<file path="src/rtl/store_queue_pkg.sv">
// Shared store-queue types and default sizing.
package Purple_Jade_pkg;

  localparam int unsigned SQ_ENTRY    = 8;
  localparam int unsigned WORD_SIZE_P = 16;

  typedef enum logic [1:0] {
    FREE      = 2'd0,
    ALLOC     = 2'd1,
    RESOLVED  = 2'd2,
    COMMITTED = 2'd3
  } sq_state_e;

endpackage

</file>
<file path="src/rtl/store_queue_fwd.sv">
// Age-ordered store-to-load forwarding: youngest matching entry, tail-1 back to head.
module store_queue_fwd #(
  parameter  int unsigned SQ_ENTRY = 8,
  parameter  int unsigned ADDR_W   = 16,
  parameter  int unsigned DATA_W   = 16,
  localparam int unsigned IDX_W    = $clog2(SQ_ENTRY)
) (
  input  logic [SQ_ENTRY-1:0] valid_i,
  input  logic [ADDR_W-1:0]   addr_i [SQ_ENTRY],
  input  logic [DATA_W-1:0]   data_i [SQ_ENTRY],
  input  logic [IDX_W-1:0]    tail_i,
  input  logic [ADDR_W-1:0]   ld_addr_i,
  output logic                hit_o,
  output logic [DATA_W-1:0]   data_o
);

  logic [IDX_W-1:0] idx;

  // Walk oldest to youngest so the youngest match is the last one written.
  always_comb begin
    hit_o  = 1'b0;
    data_o = '0;
    idx    = '0;
    for (int k = SQ_ENTRY; k >= 1; k--) begin
      idx = tail_i - IDX_W'(k);
      if (valid_i[idx] && (addr_i[idx] == ld_addr_i)) begin
        hit_o  = 1'b1;
        data_o = data_i[idx];
      end
    end
  end

endmodule

</file>
<file path="src/rtl/store_queue.sv">
// Store queue: allocate at tail, resolve addresses, commit in order, drain committed stores to memory.
module store_queue #(
  parameter int unsigned SQ_ENTRY = Purple_Jade_pkg::SQ_ENTRY,
  parameter int unsigned ADDR_W   = 16,
  parameter int unsigned DATA_W   = Purple_Jade_pkg::WORD_SIZE_P,
  parameter int unsigned IDX_W    = $clog2(SQ_ENTRY)
) (
  input  logic              clk_i,
  input  logic              reset_n_i,
  input  logic              issue_v_i,
  input  logic [DATA_W-1:0] issue_data_i,
  output logic              issue_ready_o,
  output logic [IDX_W-1:0]  issue_idx_o,
  input  logic              exe_v_i,
  input  logic [IDX_W-1:0]  exe_idx_i,
  input  logic [ADDR_W-1:0] exe_addr_i,
  input  logic              commit_v_i,
  output logic              commit_ready_o,
  input  logic              flush_i,
  input  logic [ADDR_W-1:0] ld_addr_i,
  output logic              ld_hit_o,
  output logic [DATA_W-1:0] ld_data_o,
  output logic              mem_v_o,
  input  logic              mem_ready_i,
  output logic [ADDR_W-1:0] mem_addr_o,
  output logic [DATA_W-1:0] mem_data_o,
  output logic [IDX_W:0]    count_o
);
  import Purple_Jade_pkg::*;

  typedef struct packed {
    sq_state_e         state;
    logic [ADDR_W-1:0] addr;
    logic [DATA_W-1:0] data;
  } entry_t;

  entry_t            ent_q [SQ_ENTRY];
  logic [IDX_W-1:0]  head_q, cmt_q, tail_q;
  logic [IDX_W:0]    count_q, uncmt_q;
  logic              do_issue, do_commit, do_drain, exe_ok;
  logic [SQ_ENTRY-1:0] fwd_valid;
  logic [ADDR_W-1:0] fwd_addr [SQ_ENTRY];
  logic [DATA_W-1:0] fwd_data [SQ_ENTRY];

  assign issue_ready_o  = (count_q != (IDX_W+1)'(SQ_ENTRY)) && !flush_i;
  assign issue_idx_o    = tail_q;
  assign commit_ready_o = (ent_q[cmt_q].state == RESOLVED);
  assign mem_v_o        = (ent_q[head_q].state == COMMITTED);
  assign mem_addr_o     = ent_q[head_q].addr;
  assign mem_data_o     = ent_q[head_q].data;
  assign count_o        = count_q;

  assign do_issue  = issue_v_i && issue_ready_o;
  assign do_commit = commit_v_i && commit_ready_o;
  assign do_drain  = mem_v_o && mem_ready_i;
  assign exe_ok    = exe_v_i && !flush_i && (ent_q[exe_idx_i].state == ALLOC);

  always_comb begin
    for (int i = 0; i < SQ_ENTRY; i++) begin
      fwd_valid[i] = (ent_q[i].state == RESOLVED) || (ent_q[i].state == COMMITTED);
      fwd_addr[i]  = ent_q[i].addr;
      fwd_data[i]  = ent_q[i].data;
    end
  end

  store_queue_fwd #(
    .SQ_ENTRY (SQ_ENTRY),
    .ADDR_W   (ADDR_W),
    .DATA_W   (DATA_W)
  ) u_fwd (
    .valid_i   (fwd_valid),
    .addr_i    (fwd_addr),
    .data_i    (fwd_data),
    .tail_i    (tail_q),
    .ld_addr_i (ld_addr_i),
    .hit_o     (ld_hit_o),
    .data_o    (ld_data_o)
  );

  // The four entry actions touch disjoint states, so they never collide on one entry.
  always_ff @(posedge clk_i or negedge reset_n_i) begin
    if (!reset_n_i) begin
      for (int i = 0; i < SQ_ENTRY; i++) ent_q[i] <= '0;
      head_q  <= '0;
      cmt_q   <= '0;
      tail_q  <= '0;
      count_q <= '0;
      uncmt_q <= '0;
    end else begin
      if (exe_ok) begin
        ent_q[exe_idx_i].state <= RESOLVED;
        ent_q[exe_idx_i].addr  <= exe_addr_i;
      end
      if (do_commit) ent_q[cmt_q].state <= COMMITTED;
      if (flush_i) begin
        for (int i = 0; i < SQ_ENTRY; i++) begin
          if (((ent_q[i].state == ALLOC) || (ent_q[i].state == RESOLVED)) &&
              !(do_commit && (IDX_W'(i) == cmt_q)))
            ent_q[i].state <= FREE;
        end
      end
      if (do_drain) ent_q[head_q].state <= FREE;
      if (do_issue) begin
        ent_q[tail_q].state <= ALLOC;
        ent_q[tail_q].data  <= issue_data_i;
      end

      head_q <= head_q + IDX_W'(do_drain);
      cmt_q  <= cmt_q + IDX_W'(do_commit);
      if (flush_i) begin
        tail_q  <= cmt_q + IDX_W'(do_commit);
        uncmt_q <= '0;
        count_q <= count_q - uncmt_q + (IDX_W+1)'(do_commit) - (IDX_W+1)'(do_drain);
      end else begin
        tail_q  <= tail_q + IDX_W'(do_issue);
        uncmt_q <= uncmt_q + (IDX_W+1)'(do_issue) - (IDX_W+1)'(do_commit);
        count_q <= count_q + (IDX_W+1)'(do_issue) - (IDX_W+1)'(do_drain);
      end
    end
  end

endmodule

</file>
<file path="config.mk">
export PLATFORM = ihp-sg13g2
export DESIGN_NAME = store_queue
export DESIGN_NICKNAME = d
export VERILOG_FILES = /design/src/rtl/store_queue_pkg.sv /design/src/rtl/store_queue_fwd.sv /design/src/rtl/store_queue.sv
export SDC_FILE = /design/constraint.sdc
export NUM_CORES = 1
export LEC_CHECK = 0
export ABC_AREA = 1
export BUFFER_PORTS_ARGS = -buffer_cell sg13g2_buf_2
export CAP_MARGIN = 25
export CORE_UTILIZATION = 59
export DETAILED_ROUTE_END_ITERATION = 8
export PLACE_DENSITY_LB_ADDON = 0.15
export SYNTH_ARGS = -nofsm -noshare
export SYNTH_HDL_FRONTEND = slang
export SYNTH_SLANG_ARGS = --single-unit
</file>
<file path="constraint.sdc">
create_clock -name clk_i -period 3.3 [get_ports clk_i]
set_input_delay 0.99 -clock clk_i [delete_from_list [all_inputs] [get_ports clk_i]]
set_output_delay 0.99 -clock clk_i [all_outputs]
set_load 0.1 [all_outputs]
</file>
# [Word level (Yosys, flattened, before mapping)]
# Index checks and enable logic that the tools add are counted.
[op_classes] addsub=17 multipliers=0 div=0 magnitude_cmp=23 eq_ne=43 shifts=0 mux=130 bitwise=11 reduce_logical=60
[op_table] operator="bitwise mux 272 bit" n=6
[op_table] operator="2-to-1 mux 272 bit" n=4
[op_table] operator="binary-select mux 16 bit (select 3 bit)" n=16
[op_table] operator="2-to-1 mux 16 bit" n=41
[op_table] operator="demux 34 bit (select 3 bit)" n=6
[op_table] operator="2-to-1 mux 34 bit" n=10
[op_table] operator="binary-select mux 34 bit (select 3 bit)" n=3
[op_table] operator="equality test 16 bit" n=8
[op_table] operator=">= comparator 4 bit (second input constant)" n=11
[op_table] operator="NOT 3 -> 4 bit" n=11
[op_table] operator="equality test 2 bit (second input constant)" n=18
[op_table] operator="logical AND 1 bit" n=34
[op_table] operator="less-than comparator 3 x 4 -> 1 bit (second input constant)" n=8
[op_table] operator="2-to-1 mux 2 bit" n=16
[op_table] operator="2-to-1 mux 32 bit" n=1
[op_table] operator="binary-select mux 1 bit (select 3 bit)" n=8
[op_table] operator="equality test 2 x 1 -> 1 bit (second input constant)" n=9
[op_table] operator="logical OR 1 bit" n=16
[op_table] operator="less-than comparator 4 x 1 -> 1 bit (second input constant)" n=4
[op_table] operator="2-to-1 mux 1 bit" n=16
[op_table] operator="adder 4 x 1 -> 4 bit" n=3
[op_table] operator="equality test 3 bit (first input constant)" n=4
[op_table] operator="subtractor 3 bit (second input constant)" n=4
[op_table] operator="subtractor 4 x 1 -> 4 bit" n=3
[op_table] operator="other kinds (11)" n=24
[word_totals] register_bits=289 latchBits=0 ram_bits=0 rom_bits=0 in_bits=58 out_inout_bits=59 wordCells=313 n_memories=0

# [Longest topological paths before layout]
# Gate-level depths: netlist of run 1.
[depth] word_depth=17 depth_mapped=27 depth_no_buf=22

# [Modules after synthesis]
# Synthesis of run 1 repeated with hierarchy kept, for this count alone.
[hier_totals] hier_cells=4471 hier_area_um2=51139.5
[by_module_without_submodules] module="store_queue" instances=1 cells_each=1695 area_each_um2=25809.2 seq_area_each_um2=14157.8
[by_module_without_submodules] module="store_queue_fwd" instances=1 cells_each=2776 area_each_um2=25330.3 seq_area_each_um2=0.0

# [Worst setup path before layout of run 1]
# No wires, ideal clock.
[synth_path] kind="input -> output" startpoint="input ld_addr_i[7]" endpoint="output ld_data_o[0]" arrival_ns=2.505 t_required_ns=2.310 path_slack_ns=-0.195 stages=12 path_buffers=4 path_cell_list="buf_1 > inv_1 > buf_2 > xnor2_1 > nor4_1 > nand4_1 > nor3_1 > buf_4 > buf_4 > a21oi_1 > nand2_2 > nand2_1"
[synth_via] elab_chain_cells=10 elab_cells_between_ends=24 classes_between="eq/ne: 8; mux: 8; reduce/logical: 8"
[synth_rtl] element="start, declared" line="store_queue.sv:20" rtl="input logic [ADDR_W-1:0] ld_addr_i,"
[synth_rtl] element="equality test 16 bit" line="store_queue_fwd.sv:26" rtl="if (valid_i[idx] && (addr_i[idx] == ld_addr_i)) begin"
[synth_rtl] element="logical AND 1 bit" line="store_queue_fwd.sv:26"
[synth_rtl] element="2-to-1 mux 16 bit (7 in a row)" line="store_queue_fwd.sv:26"
[synth_rtl] element="2-to-1 mux 16 bit *" line="store_queue_fwd.sv:26"
[synth_rtl] element="end, declared" line="store_queue.sv:22" rtl="output logic [DATA_W-1:0] ld_data_o,"
# Mark *: on every way between the ends. The rest lies on a longest branch, timed or not.

# [Worst setup path in the final report of run 1]
[layout_path] startpoint="register tail_q[1] (netlist: issue_idx_o[1])" endpoint="output ld_data_o[6]"
[layout_via] elab_chain_cells=14 elab_cells_between_ends=103 classes_between="add/sub: 7; eq/ne: 8; mux: 72; bitwise: 8; reduce/logical: 8"
[layout_rtl] element="start, declared" line="store_queue.sv:38" rtl="logic [IDX_W-1:0] head_q, cmt_q, tail_q;"
[layout_rtl] element="start signal, assigned" line="store_queue.sv:111" rtl="tail_q <= cmt_q + IDX_W'(do_commit);"
[layout_rtl] element="start signal, assigned" line="store_queue.sv:115" rtl="tail_q <= tail_q + IDX_W'(do_issue);"
[layout_rtl] element="subtractor 3 bit or NOT 3 -> 4 bit (tied branches)" line="store_queue_fwd.sv:25, store_queue_fwd.sv:26, store_queue_fwd.sv:28"
[layout_rtl] element="NOT 3 -> 4 bit (not written as such) or binary-select mux 16 bit (select 3 bit) (tied branches)" line="store_queue_fwd.sv:26, store_queue_fwd.sv:28"
[layout_rtl] element="binary-select mux 16 bit (select 3 bit) or 2-to-1 mux 16 bit (tied branches)" line="store_queue_fwd.sv:26"
[layout_rtl] element="2-to-1 mux 16 bit (not written as such)" line="store_queue_fwd.sv:26"
[layout_rtl] element="2-to-1 mux 16 bit (not written as such) or equality test 16 bit (tied branches)" line="store_queue_fwd.sv:26"
[layout_rtl] element="equality test 16 bit or logical AND 1 bit (tied branches)" line="store_queue_fwd.sv:26"
[layout_rtl] element="logical AND 1 bit or 2-to-1 mux 16 bit (tied branches)" line="store_queue_fwd.sv:26"
[layout_rtl] element="2-to-1 mux 16 bit (6 in a row)" line="store_queue_fwd.sv:26"
[layout_rtl] element="2-to-1 mux 16 bit *" line="store_queue_fwd.sv:26"
# Mark *: on every way between the ends. The rest lies on a longest branch, timed or not. The select of a mux whose other input is x is not followed.

==> summary.md, run 1 <==
| Metric | Value |
|---|---|
| Status | `finished with violations` |
| Violated checks | `setup timing` |
| Initial Util | `0.594` |
| Num CTS Buffers | `46` |
| Seq cells post-synth | `289` |
| DRC | `0` |
| Worst-Margin Slew | `0.448 ns` |
| Most frequent cells in the layout | `nand2_1, o21ai_1, buf_1` |
| Pleak | `2060 nW` |
| PD cells | `503 nW/µm²` |
| Largest net degree at the start of global routing | `9` |
| Nets | `4878` |
| Worst Path Required | `2.31 ns` |
| Worst-case clock buffer depth | `3` |
| Vias in the first global route | `29900` |
| YS warnings | `1` |
| Gate Count Post-Synth | `4288` |
| N_diodes | `0` |
| Hold path depth | `2` |
| CP max FO | `8` |
| Via Count | `31000` |
| Avg Cell Area, Syn | `11.8 µm²` |
| Fin. Hold Viols | `0` |
| Commonest non-fill, non-tap cell in the layout | `nand2_1` |
| Core Rows | `77` |
| Port Buffers | `116` |
| Area of the mapped netlist | `50600 µm²` |
| Final WS setup | `-0.260 ns` |
| Relative slew slack | `0.821` |
| Fill cell count | `4565` |
| Routed len/inst | `29.7 µm` |
| Maximum VDD drop | `20600 µV` |
| Hold Path Sink | `ent_q[114]` |
| Worst min path class | `reg -> reg` |
| Crit path max-delay cell type | `o21ai_1` |
| Die area | `107000 µm²` |
| Final Wtd Congestion | `0.607` |
| Max-fanout violation count | `0` |
| Final min period | `3.56 ns` |
| Fmax | `281 MHz` |
| CP Capture Type | `output port` |
| Clock Tree Root | `buf_16` |
| Via density | `6.42` |
| Max-cap viol count | `0` |
| WP data arrival | `2.57 ns` |
| Global-route wire length before repair | `210000 µm` |
| DP Wirelength | `118000 µm` |
| Initial antenna violation count | `0` |
| Sequence of cells on the critical path | `buf_8 > xor2_1 > buf_8 > buf_8 > buf_16 > nand2_1 > o21ai_1 > o21ai_1 > nor2_1 > nor3_2 > nor2b_2 > nor2b_2 > buf_4 > buf_8 > a21oi_2 > nand2_2 > nand2_2 > nand2_2 > nand2_2 > nand2_2 > buf_16` |
| Post-DP Area | `53800 µm²` |
| Hold path start | `ent_q[114]` |
| Clock latency on the worst-skew pair | `0.29 ns` |
| CTS tree | `built` |
| Unrepaired setup endpoints after global routing | `yes` |
| Critical path's largest stage delay | `0.27 ns` |
| Clk_skew | `0.0225 ns` |
| Setup TNS | `-4.01 ns` |
| Synth Flop Type | `dfrbpq_1` |
| Area growth, synth to finish | `14.5%` |
| Period utilization | `1.08` |
| Worst r2r dst | `count_o[3]` |
| Share of cells above drive strength 1 | `0.152` |
| CP startpoint kind | `register` |
| # setup viols final | `17` |
| Synth unique cells | `37` |
| Routed WL | `143000 µm` |
| Most used cell along the critical path | `nand2_2` |
| Post-route ant nets | `0` |
| Fin area | `57900 µm²` |
| Min Hold Slack | `0.289 ns` |
| Fin. max-slew vios | `0` |
| Die H | `328 µm` |
| R2R setup slack | `0.83 ns` |
| Mapped Nets | `4346` |
| DR pass1 iterations | `7` |
| Num ports | `117` |
| Share of the yosys chip area belonging to registers | `0.280` |
| FF-to-FF Start | `head_q[1]` |
| Die Span X | `328 µm` |
| Core ar. | `85100 µm²` |
| Reg2Reg Depth | `19` |
| GRT Util Overall | `0.169` |
| Clock sink total | `289` |
| H-tree levels | `3` |
| Clock-pin slew on the worst setup and hold paths | `0.03 ns` |
| Congestion Overflow GR | `0` |
| Crit Path Category | `reg -> out` |
| Tapcell count | `0` |
| 1st-iter DRT viols | `2292` |
| Util after Layout | `0.681` |
==> what timing repair did <==
| item | in CTS | in global routing |
|---|---|---|
| hold buffers | 0 | 0 |
| resized for setup | 171 | 72 |
| setup buffers | 41 | 17 |
| setup endpoints to repair | 17 | 17 |
| pin swaps | 46 | 53 |
==> per-stage QoR <==
step	setup slack [ns]	instances	total power [W]
3_5_place_dp	-0.216	4718	0.0240
4_1_cts	-0.257	4807	0.0282
3_3_place_gp	-0.174	4717	0.0238
2_1_floorplan	0.00262	4288	0.0195
6_report	-0.260	4823	0.0291
5_1_grt	-0.436	4823	0.0306
==> flip-flops by register name, summed over array words and instances, names as in the netlist <==
| register | cells |
|---|---|
| ent_q | 272 |
| count_o | 4 |
| uncmt_q | 4 |
| cmt_q | 3 |
| head_q | 3 |
| issue_idx_o | 3 |
==> kinds of logic (layout without fill, tap and decap cells) <==
logic type,count (synthesis),after routing,share of synthesized area
simple gates,2094,2094,0.334
compound gates,1129,1129,0.213
buf+inv,650,1185,0.132
flops,289,289,0.280
xor+xnor,67,67,0.0192
mux,59,59,0.0212
==> cells in the mapped netlist (21+ instances only) <==
| cell type | count | share of area |
|---|---|---|
| nand2_1 | 1179 | 0.17 |
| buf_8 | 69 | 0.032 |
| nand2b_1 | 93 | 0.017 |
| nand4_1 | 27 | 0.0058 |
| xnor2_1 | 61 | 0.018 |
| nor2_1 | 260 | 0.037 |
| buf_1 | 164 | 0.024 |
| nor3_1 | 24 | 0.0043 |
| mux2_1 | 59 | 0.021 |
| nor2b_1 | 32 | 0.0057 |
| nor2_2 | 21 | 0.0045 |
| nand3_1 | 280 | 0.050 |
| a22oi_1 | 85 | 0.018 |
| inv_1 | 274 | 0.030 |
| a21oi_1 | 253 | 0.045 |
| dfrbpq_1 | 289 | 0.28 |
| o21ai_1 | 708 | 0.13 |
| buf_4 | 46 | 0.013 |
| buf_16 | 22 | 0.020 |
| a21o_1 | 29 | 0.0073 |
| buf_2 | 57 | 0.010 |
| nand2_2 | 125 | 0.027 |
| a221oi_1 | 38 | 0.011 |
==> cell type report <==
type / instances / area (µm²) / share of cell area
multi-input cells: 3349 / 30200 / 0.522
flip-flops and latches: 289 / 14200 / 0.245
repair buffers: 843 / 9590 / 0.166
clock buffers: 50 / 2270 / 0.0392
inverters: 291 / 1670 / 0.0289
clock inverters: 1 / 7.26 / 0.000125
==> where the power goes <==
group | internal [W] | switching (W) | total, W
registers | 0.00656 | 0.00109 | 0.00765
clock network | 0.00220 | 0.00113 | 0.00333
logic | 0.00659 | 0.0116 | 0.0182
total | 0.0154 | 0.0138 | 0.0291
==> routing by layer <==
| layer | track usage | up-vias | routed length, µm |
|---|---|---|---|
| Metal2 | 0.321 | 14200 | 55500 |
| Metal1 | - | 15400 | - |
| Metal4 | 0.00561 | 103 | 7760 |
| Metal5 | 0.00528 | - | 1940 |
| Metal3 | 0.340 | 1234 | 78200 |
==> worst max-delay path by stage <==
stage,from,end,cells past startpoint
after floorplan,ld_addr_i[6],ld_data_o[12],19
after global placement,ld_addr_i[9],ld_data_o[1],20
after detailed placement,ld_addr_i[12],ld_data_o[15],17
after CTS,issue_idx_o[1],ld_data_o[8],20
after global routing,issue_idx_o[0],ld_data_o[6],24
final,issue_idx_o[1],ld_data_o[6],21
==> critical path, delay by kind of cell (launching register included) <==
| family | cells | cell delay, ns |
|---|---|---|
| XOR/XNOR | 1 | 0.11 |
| AND/OR/NAND/NOR | 10 | 0.79 |
| AO/OA/AOI/OAI | 3 | 0.43 |
| buffers and inverters | 7 | 0.73 |
| flip-flops | 1 | 0.23 |
Note: power is estimated with default switching activity, not from simulation.
==> run 2: changes to the inputs <==
--- a/config.mk
+++ b/config.mk
@@ -9,6 +9,7 @@
 export BUFFER_PORTS_ARGS = -buffer_cell sg13g2_buf_2
 export CAP_MARGIN = 25
 export CORE_UTILIZATION = 59
+export CTS_BUF_LIST = sg13g2_buf_8 sg13g2_buf_16
 export DETAILED_ROUTE_END_ITERATION = 8
 export PLACE_DENSITY_LB_ADDON = 0.15
 export SYNTH_ARGS = -nofsm -noshare
==> constraint.sdc (replaced) <==
create_clock -name clk_i -period 3.3 [get_ports clk_i]
set_input_delay 0.33 -clock clk_i [delete_from_list [all_inputs] [get_ports clk_i]]
set_output_delay 0.33 -clock clk_i [all_outputs]
set_load 0.1 [all_outputs]
==> run 2 against run 1 <==
- the flow now finishes without violations
- die area stayed put
- global-route usage is 0.58 points lower
- cell count down 4.3%
- first-iteration DRC count down 10%
- non-clock buffer count fell by 209
- combinational power is 14% lower
- wire length fell by 3.5%
- via count decreased by 3.4%
- critical path type unchanged
- critical endpoint is now ld_data_o[5]
==> summary.md, run 2 (same netlist as run 1, synthesis figures left out) <==
| Metric | Value |
|---|---|
| Status | `finished clean` |
| Initial antenna violation count | `0` |
| Period utilization | `0.942` |
| Via Count | `29900` |
| Clock sink total | `289` |
| Worst Path Required | `2.97 ns` |
| Clock-pin slew on the worst setup and hold paths | `0.03 ns` |
| Num ports | `117` |
| Fmax | `322 MHz` |
| DRC | `0` |
| Sequential cell area | `14200 µm²` |
| Worst-case clock buffer depth | `3` |
| Maximum VDD drop | `27500 µV` |
| Core ar. | `85100 µm²` |
| Port Buffers | `116` |
| Commonest non-fill, non-tap cell in the layout | `nand2_1` |
| Crit Path Category | `reg -> out` |
| Largest net degree at the start of global routing | `9` |
| Max-cap viol count | `0` |
| CP startpoint kind | `register` |
| Routed len/inst | `30.0 µm` |
| Final min period | `3.11 ns` |
| Clock latency on the worst-skew pair | `0.30 ns` |
| Most frequent cells in the layout | `nand2_1, o21ai_1, buf_1` |
| Fill cell count | `4814` |
| Num CTS Buffers | `46` |
| Share of cells above drive strength 1 | `0.0997` |
| CP max FO | `8` |
| Initial Util | `0.594` |
| 1st-iter DRT viols | `2055` |
| DP Wirelength | `117000 µm` |
| Sequential share of power | `0.289` |
| Worst-Margin Slew | `0.494 ns` |
| Clock power frac | `0.123` |
| Min Hold Slack | `0.222 ns` |
| Switching Share | `0.486` |
| Die H | `328 µm` |
| Unrepaired setup endpoints after global routing | `yes` |
| Via density | `6.49` |
| Vias in the first global route | `29000` |
| Area of the multi-input gates | `29800 µm²` |
| Area growth, synth to finish | `6.13%` |
| Tapcell count | `0` |
| Comb pwr share | `0.588` |
| WP data arrival | `2.78 ns` |
| Hold-fix buffers, CTS | `0` |
| Pleak | `2220 nW` |
| Crit path launch | `issue_idx_o[1]` |
| Int Pwr | `0.0137 W` |
| Nets | `4669` |
| Fin. max-slew vios | `0` |
| H-tree levels | `3` |
| Final Wtd Congestion | `0.603` |
| Die Span X | `328 µm` |
| Global-route wire length before repair | `203000 µm` |
| CP Capture Type | `output port` |
| Fin. Hold Viols | `0` |
| Final non-filler cell total | `4614` |
| Hold path start | `issue_data_i[1]` |
| Sw Pwr | `0.0130 W` |
| Clk_skew | `0.0334 ns` |
| DR pass1 iterations | `4` |
| GRT Util Overall | `0.164` |
| # setup viols final | `0` |
| PD cells | `498 nW/µm²` |
| Die area | `107000 µm²` |
| Relative slew slack | `0.803` |
| Number of flip-flops in the largest register | `272` |
| Clock Tree Root | `buf_16` |
| Routed WL | `138000 µm` |
| N_diodes | `0` |
| Largest Register | `ent_q` |
| Core Rows | `77` |
| FF-to-FF Start | `count_o[1]` |
| DP Cell Count | `4544` |
| CTS tree | `built` |
| Max-fanout violation count | `0` |
| Worst min path class | `in -> reg` |
| Congestion Overflow GR | `0` |
| Post-route ant nets | `0` |
## run 2: cell types whose count changed in the layout (fill, tap and decap cells not counted), moves of 10 or more
cell	change
nor2_1	+13
buf_1	-52
buf_2	-39
buf_4	-20
buf_16	-20
nor2_2	-13
a21oi_1	+10
nand2_1	+80
buf_8	-78
nand2_2	-80
a21oi_2	-10
## run 2: path summary, 6_finish.rpt
| path | end | slack (ns) | depth (start not counted) |
|---|---|---|---|
| worst max-delay path | ld_data_o[5] | 0.19 | 23 |
| worst min-delay path | ent_q[69] | 0.22 | 3 |
| worst max register to register | ent_q[6] | 0.99 | 13 |
| worst min register to register | ent_q[108] | 0.29 | 2 |
| max in group asynchronous | issue_idx_o[2] | 2.04 | 5 |
| min in group asynchronous | ent_q[241] | 0.29 | 1 |
## run 2: power groups by stage
stage | clock network, W | logic, W | registers, W
CTS | 0.00328 | 0.0151 | 0.00763
global placement | 0 | 0.0148 | 0.00765
finish | 0.00329 | 0.0157 | 0.00771
floorplan | 0 | 0.0123 | 0.00721
detailed placement | 0 | 0.0150 | 0.00767
global route | 0.00340 | 0.0169 | 0.00779
## run 2: final cells by class
class	instances	share of cell area
clock buffers	50	0.0423
clock inverters	1	0.000101
inverters	291	0.0308
multi-input cells	3349	0.554
flip-flops and latches	289	0.264
repair buffers	634	0.108
## run 2: repair_timing
item	in CTS	in global routing
endpoints found under the setup margin	16	17
pin swaps	4	12
setup buffers	9	10
gates resized for setup	4	66
## run 2: layer usage
metal | global-route usage | vias up | wire length (µm)
Metal5 | 0.00285 | - | 868
Metal4 | 0.00407 | 43 | 6970
Metal3 | 0.334 | 1075 | 77500
Metal2 | 0.307 | 13800 | 53100
Metal1 | - | 15000 | -
## run 2: stage by stage
stage / total power (W) / util / setup slack [ns] / cell area [µm²] / setup TNS [ns]
global placement: 0.0225 / 0.599 / 0.257 / 50900 / 0
CTS: 0.0260 / 0.627 / 0.0367 / 53300 / 0
detailed placement: 0.0227 / 0.599 / 0.247 / 50900 / 0
floorplan: 0.0195 / - / 0.470 / 50600 / 0
finish: 0.0267 / 0.631 / 0.191 / 53700 / 0
global route: 0.0281 / 0.631 / -0.0139 / 53700 / -0.0592
## run 2: worst max-delay path: stages, from the launching register on
cell,delay [ns]
dfrbpq_2,0.24
buf_2,0.17
buf_1,0.15
buf_1,0.17
buf_1,0.16
nand3_1,0.16
nand3_1,0.08
and2_1,0.12
o21ai_1,0.07
nor2_1,0.10
nand2_1,0.07
nor2b_1,0.06
nand3_1,0.15
buf_4,0.15
buf_1,0.13
nor2_1,0.08
nor2_1,0.06
nand2_2,0.04
nand2_2,0.04
nand2_2,0.03
nand2_2,0.05
nand2_2,0.04
nand2_2,0.08
buf_16,0.11
==> run 3: changes to the inputs <==
--- a/config.mk
+++ b/config.mk
@@ -8,7 +8,8 @@
 export ABC_AREA = 1
 export BUFFER_PORTS_ARGS = -buffer_cell sg13g2_buf_2
 export CAP_MARGIN = 25
-export CORE_UTILIZATION = 59
+export CORE_MARGIN = 20
+export CORE_UTILIZATION = 58
 export CTS_BUF_LIST = sg13g2_buf_8 sg13g2_buf_16
 export DETAILED_ROUTE_END_ITERATION = 8
 export PLACE_DENSITY_LB_ADDON = 0.15
==> constraint.sdc (replaced) <==
create_clock -name clk_i -period 2.57 [get_ports clk_i]
set_input_delay 0.257 -clock clk_i [delete_from_list [all_inputs] [get_ports clk_i]]
set_output_delay 0.257 -clock clk_i [all_outputs]
set_load 0.1 [all_outputs]
==> run 3 against run 2 <==
- sequential power increased by 29%
- setup slack got worse by 0.43 ns
- global-route usage is 0.48 points lower
- combinational power increased by 39%
- via count rose by 2.3%
- cell count rose by 2.3%
- critical endpoint is now ld_data_o[9]
- flip-flop and latch count unchanged
- first-iteration DRC count rose by 1.9%
- power is 34% higher
- clock power grew 29%
- non-clock buffer count is 107 higher
- the flow now finishes with violations (setup timing)
==> summary.md, run 3 (same netlist as run 1, synthesis figures left out) <==
| Metric | Value |
|---|---|
| Status | `finished with violations` |
| Violated checks | `setup timing` |
| Fin area | `56300 µm²` |
| Total chip power | `0.0359 W` |
| N_diodes | `0` |
| Unrepaired setup endpoints after global routing | `yes` |
| Metal3 Resource Use GR | `0.323` |
| DRC | `0` |
| Clock-pin slew on the worst setup and hold paths | `0.02 ns` |
| Num CTS Buffers | `46` |
| Commonest non-fill, non-tap cell in the layout | `nand2_1` |
| Period utilization | `1.09` |
| Fmax | `356 MHz` |
| Clock power frac | `0.118` |
| 1st-iter DRT viols | `2095` |
| Metal4 Usage GRT | `0.00398` |
| Die area | `112000 µm²` |
| Global-route wire length before repair | `206000 µm` |
| Congestion Overflow GR | `0` |
| Final Wtd Congestion | `0.586` |
| Hold-fix buffers, CTS | `0` |
| Worst-case clock buffer depth | `3` |
| Vias in the first global route | `29600` |
| Most frequent cells in the layout | `nand2_1, o21ai_1, buf_1` |
| Core ar. | `85800 µm²` |
| Largest Register | `ent_q` |
| Final min period | `2.81 ns` |
| Via density | `6.48` |
| Util after Layout | `0.657` |
| CP startpoint kind | `register` |
| Max-fanout violation count | `0` |
| Via Count | `30600` |
| Core Rows | `77` |
| Num ports | `117` |
| Tapcell count | `0` |
| Setup TNS | `-3.77 ns` |
| DP Wirelength | `117000 µm` |
| Fin. max-slew vios | `0` |
| Switching Share | `0.477` |
| WP data arrival | `2.55 ns` |
| Initial Util | `0.589` |
| Clock Tree Root | `buf_16` |
| Most Crowded Layer GR | `Metal3` |
| Port Buffers | `116` |
| Die H | `335 µm` |
| Routed WL | `141000 µm` |
| Nets | `4776` |
| Final non-filler cell total | `4721` |
| PD cells | `637 nW/µm²` |
| GRT Util Overall | `0.159` |
| Area growth, synth to finish | `11.4%` |
| Worst Path Required | `2.31 ns` |
| Worst min path class | `in -> reg` |
| Final WS setup | `-0.242 ns` |
| Sw Pwr | `0.0171 W` |
| Worst-Margin Slew | `0.466 ns` |
| Hold path depth | `3` |
| Relative slew slack | `0.814` |
| Routed len/inst | `30.0 µm` |
| # setup viols final | `17` |
| Initial antenna violation count | `0` |
| Post-DP Area | `52200 µm²` |
| Comb pwr share | `0.606` |
| Number of flip-flops in the largest register | `272` |
| Maximum VDD drop | `34700 µV` |
| Grt Metal2 use | `0.297` |
| Post-route ant nets | `0` |
| Fin. Hold Viols | `0` |
| DP Cell Count | `4622` |
| Crit Path Category | `reg -> out` |
| CTS tree | `built` |
| Clock sink total | `289` |
| Sequential share of power | `0.276` |
| H-tree levels | `3` |
| Die Span X | `335 µm` |
| Max-cap viol count | `0` |
| Reg2Reg Depth | `16` |
| Largest net degree at the start of global routing | `9` |
| CP Capture Type | `output port` |
| Clock latency on the worst-skew pair | `0.28 ns` |
| DR pass1 iterations | `5` |
| Share of cells above drive strength 1 | `0.146` |
| Pleak | `2180 nW` |
| CP max FO | `8` |
| Int Pwr | `0.0188 W` |
| Clk_skew | `0.0127 ns` |
-- run 3: cell types whose count changed in the layout (fill, tap and decap cells not counted), sizes merged --
cell / change
buf: +107
-- run 3: worst max-delay path, stage by stage (launching register included) --
cell      delay [ns]
dfrbpq_2        0.22
buf_16          0.10
buf_8           0.07
buf_8           0.08
buf_8           0.08
o21ai_1         0.21
o21ai_1         0.14
buf_2           0.13
buf_1           0.08
mux2_1          0.15
a22oi_1         0.11
nand4_1         0.11
nor2_1          0.08
nand2_1         0.07
nor2_2          0.08
buf_8           0.12
buf_8           0.09
a21oi_2         0.03
nand2_2         0.04
nand2_2         0.05
nand2_2         0.04
nand2_2         0.08
buf_16          0.11
-- run 3: power by group through the flow --
stage | combinational (W) | sequential (W) | clock (W)
floorplan | 0.0158 | 0.00926 | 0
global placement | 0.0195 | 0.00983 | 0
detailed placement | 0.0198 | 0.00986 | 0
CTS | 0.0205 | 0.00982 | 0.00421
global route | 0.0234 | 0.0100 | 0.00438
finish | 0.0218 | 0.00991 | 0.00424
-- run 3: timing repair --
action                     CTS  global route
setup endpoints to repair   17            19
gates resized for setup    130           120
setup buffers               28            21
pin swaps                   42            67
-- run 3: layer usage --
| layer | part of all wire | up-vias | wire length [µm] |
|---|---|---|---|
| Metal4 | 0.053 | 97 | 7530 |
| Metal2 | 0.38 | 14100 | 54300 |
| Metal5 | 0.013 | - | 1890 |
| Metal1 | - | 15200 | - |
| Metal3 | 0.55 | 1215 | 77700 |
-- run 3: cell type report --
type / count / area, µm²
multi-input cells: 3349 / 30200
fillers: 4687 / 29400
flip-flops and latches: 289 / 14200
repair buffers: 741 / 8080
clock buffers: 50 / 2270
inverters: 291 / 1660
clock inverters: 1 / 5.44
-- run 3: final timing paths --
kind / slack (ns) / startpoint / end
setup / recovery: -0.24 / issue_idx_o[0] / ld_data_o[9]
hold / removal: 0.15 / issue_data_i[11] / ent_q[79]
setup reg to reg: 0.48 / head_q[2] / count_o[3]
hold reg to reg: 0.29 / ent_q[38] / ent_q[38]
max in group asynchronous: 1.42 / reset_n_i / ent_q[24]
min in group asynchronous: 0.26 / reset_n_i / head_q[0]
-- run 3: metrics by stage --
step | hold slack, ns | setup slack, ns
after global routing | 0.0761 | -0.449
final | 0.148 | -0.242
after global placement | 0.278 | -0.0214
after detailed placement | 0.282 | -0.231
after CTS | 0.0592 | -0.238
after floorplan | 0.268 | 0.126
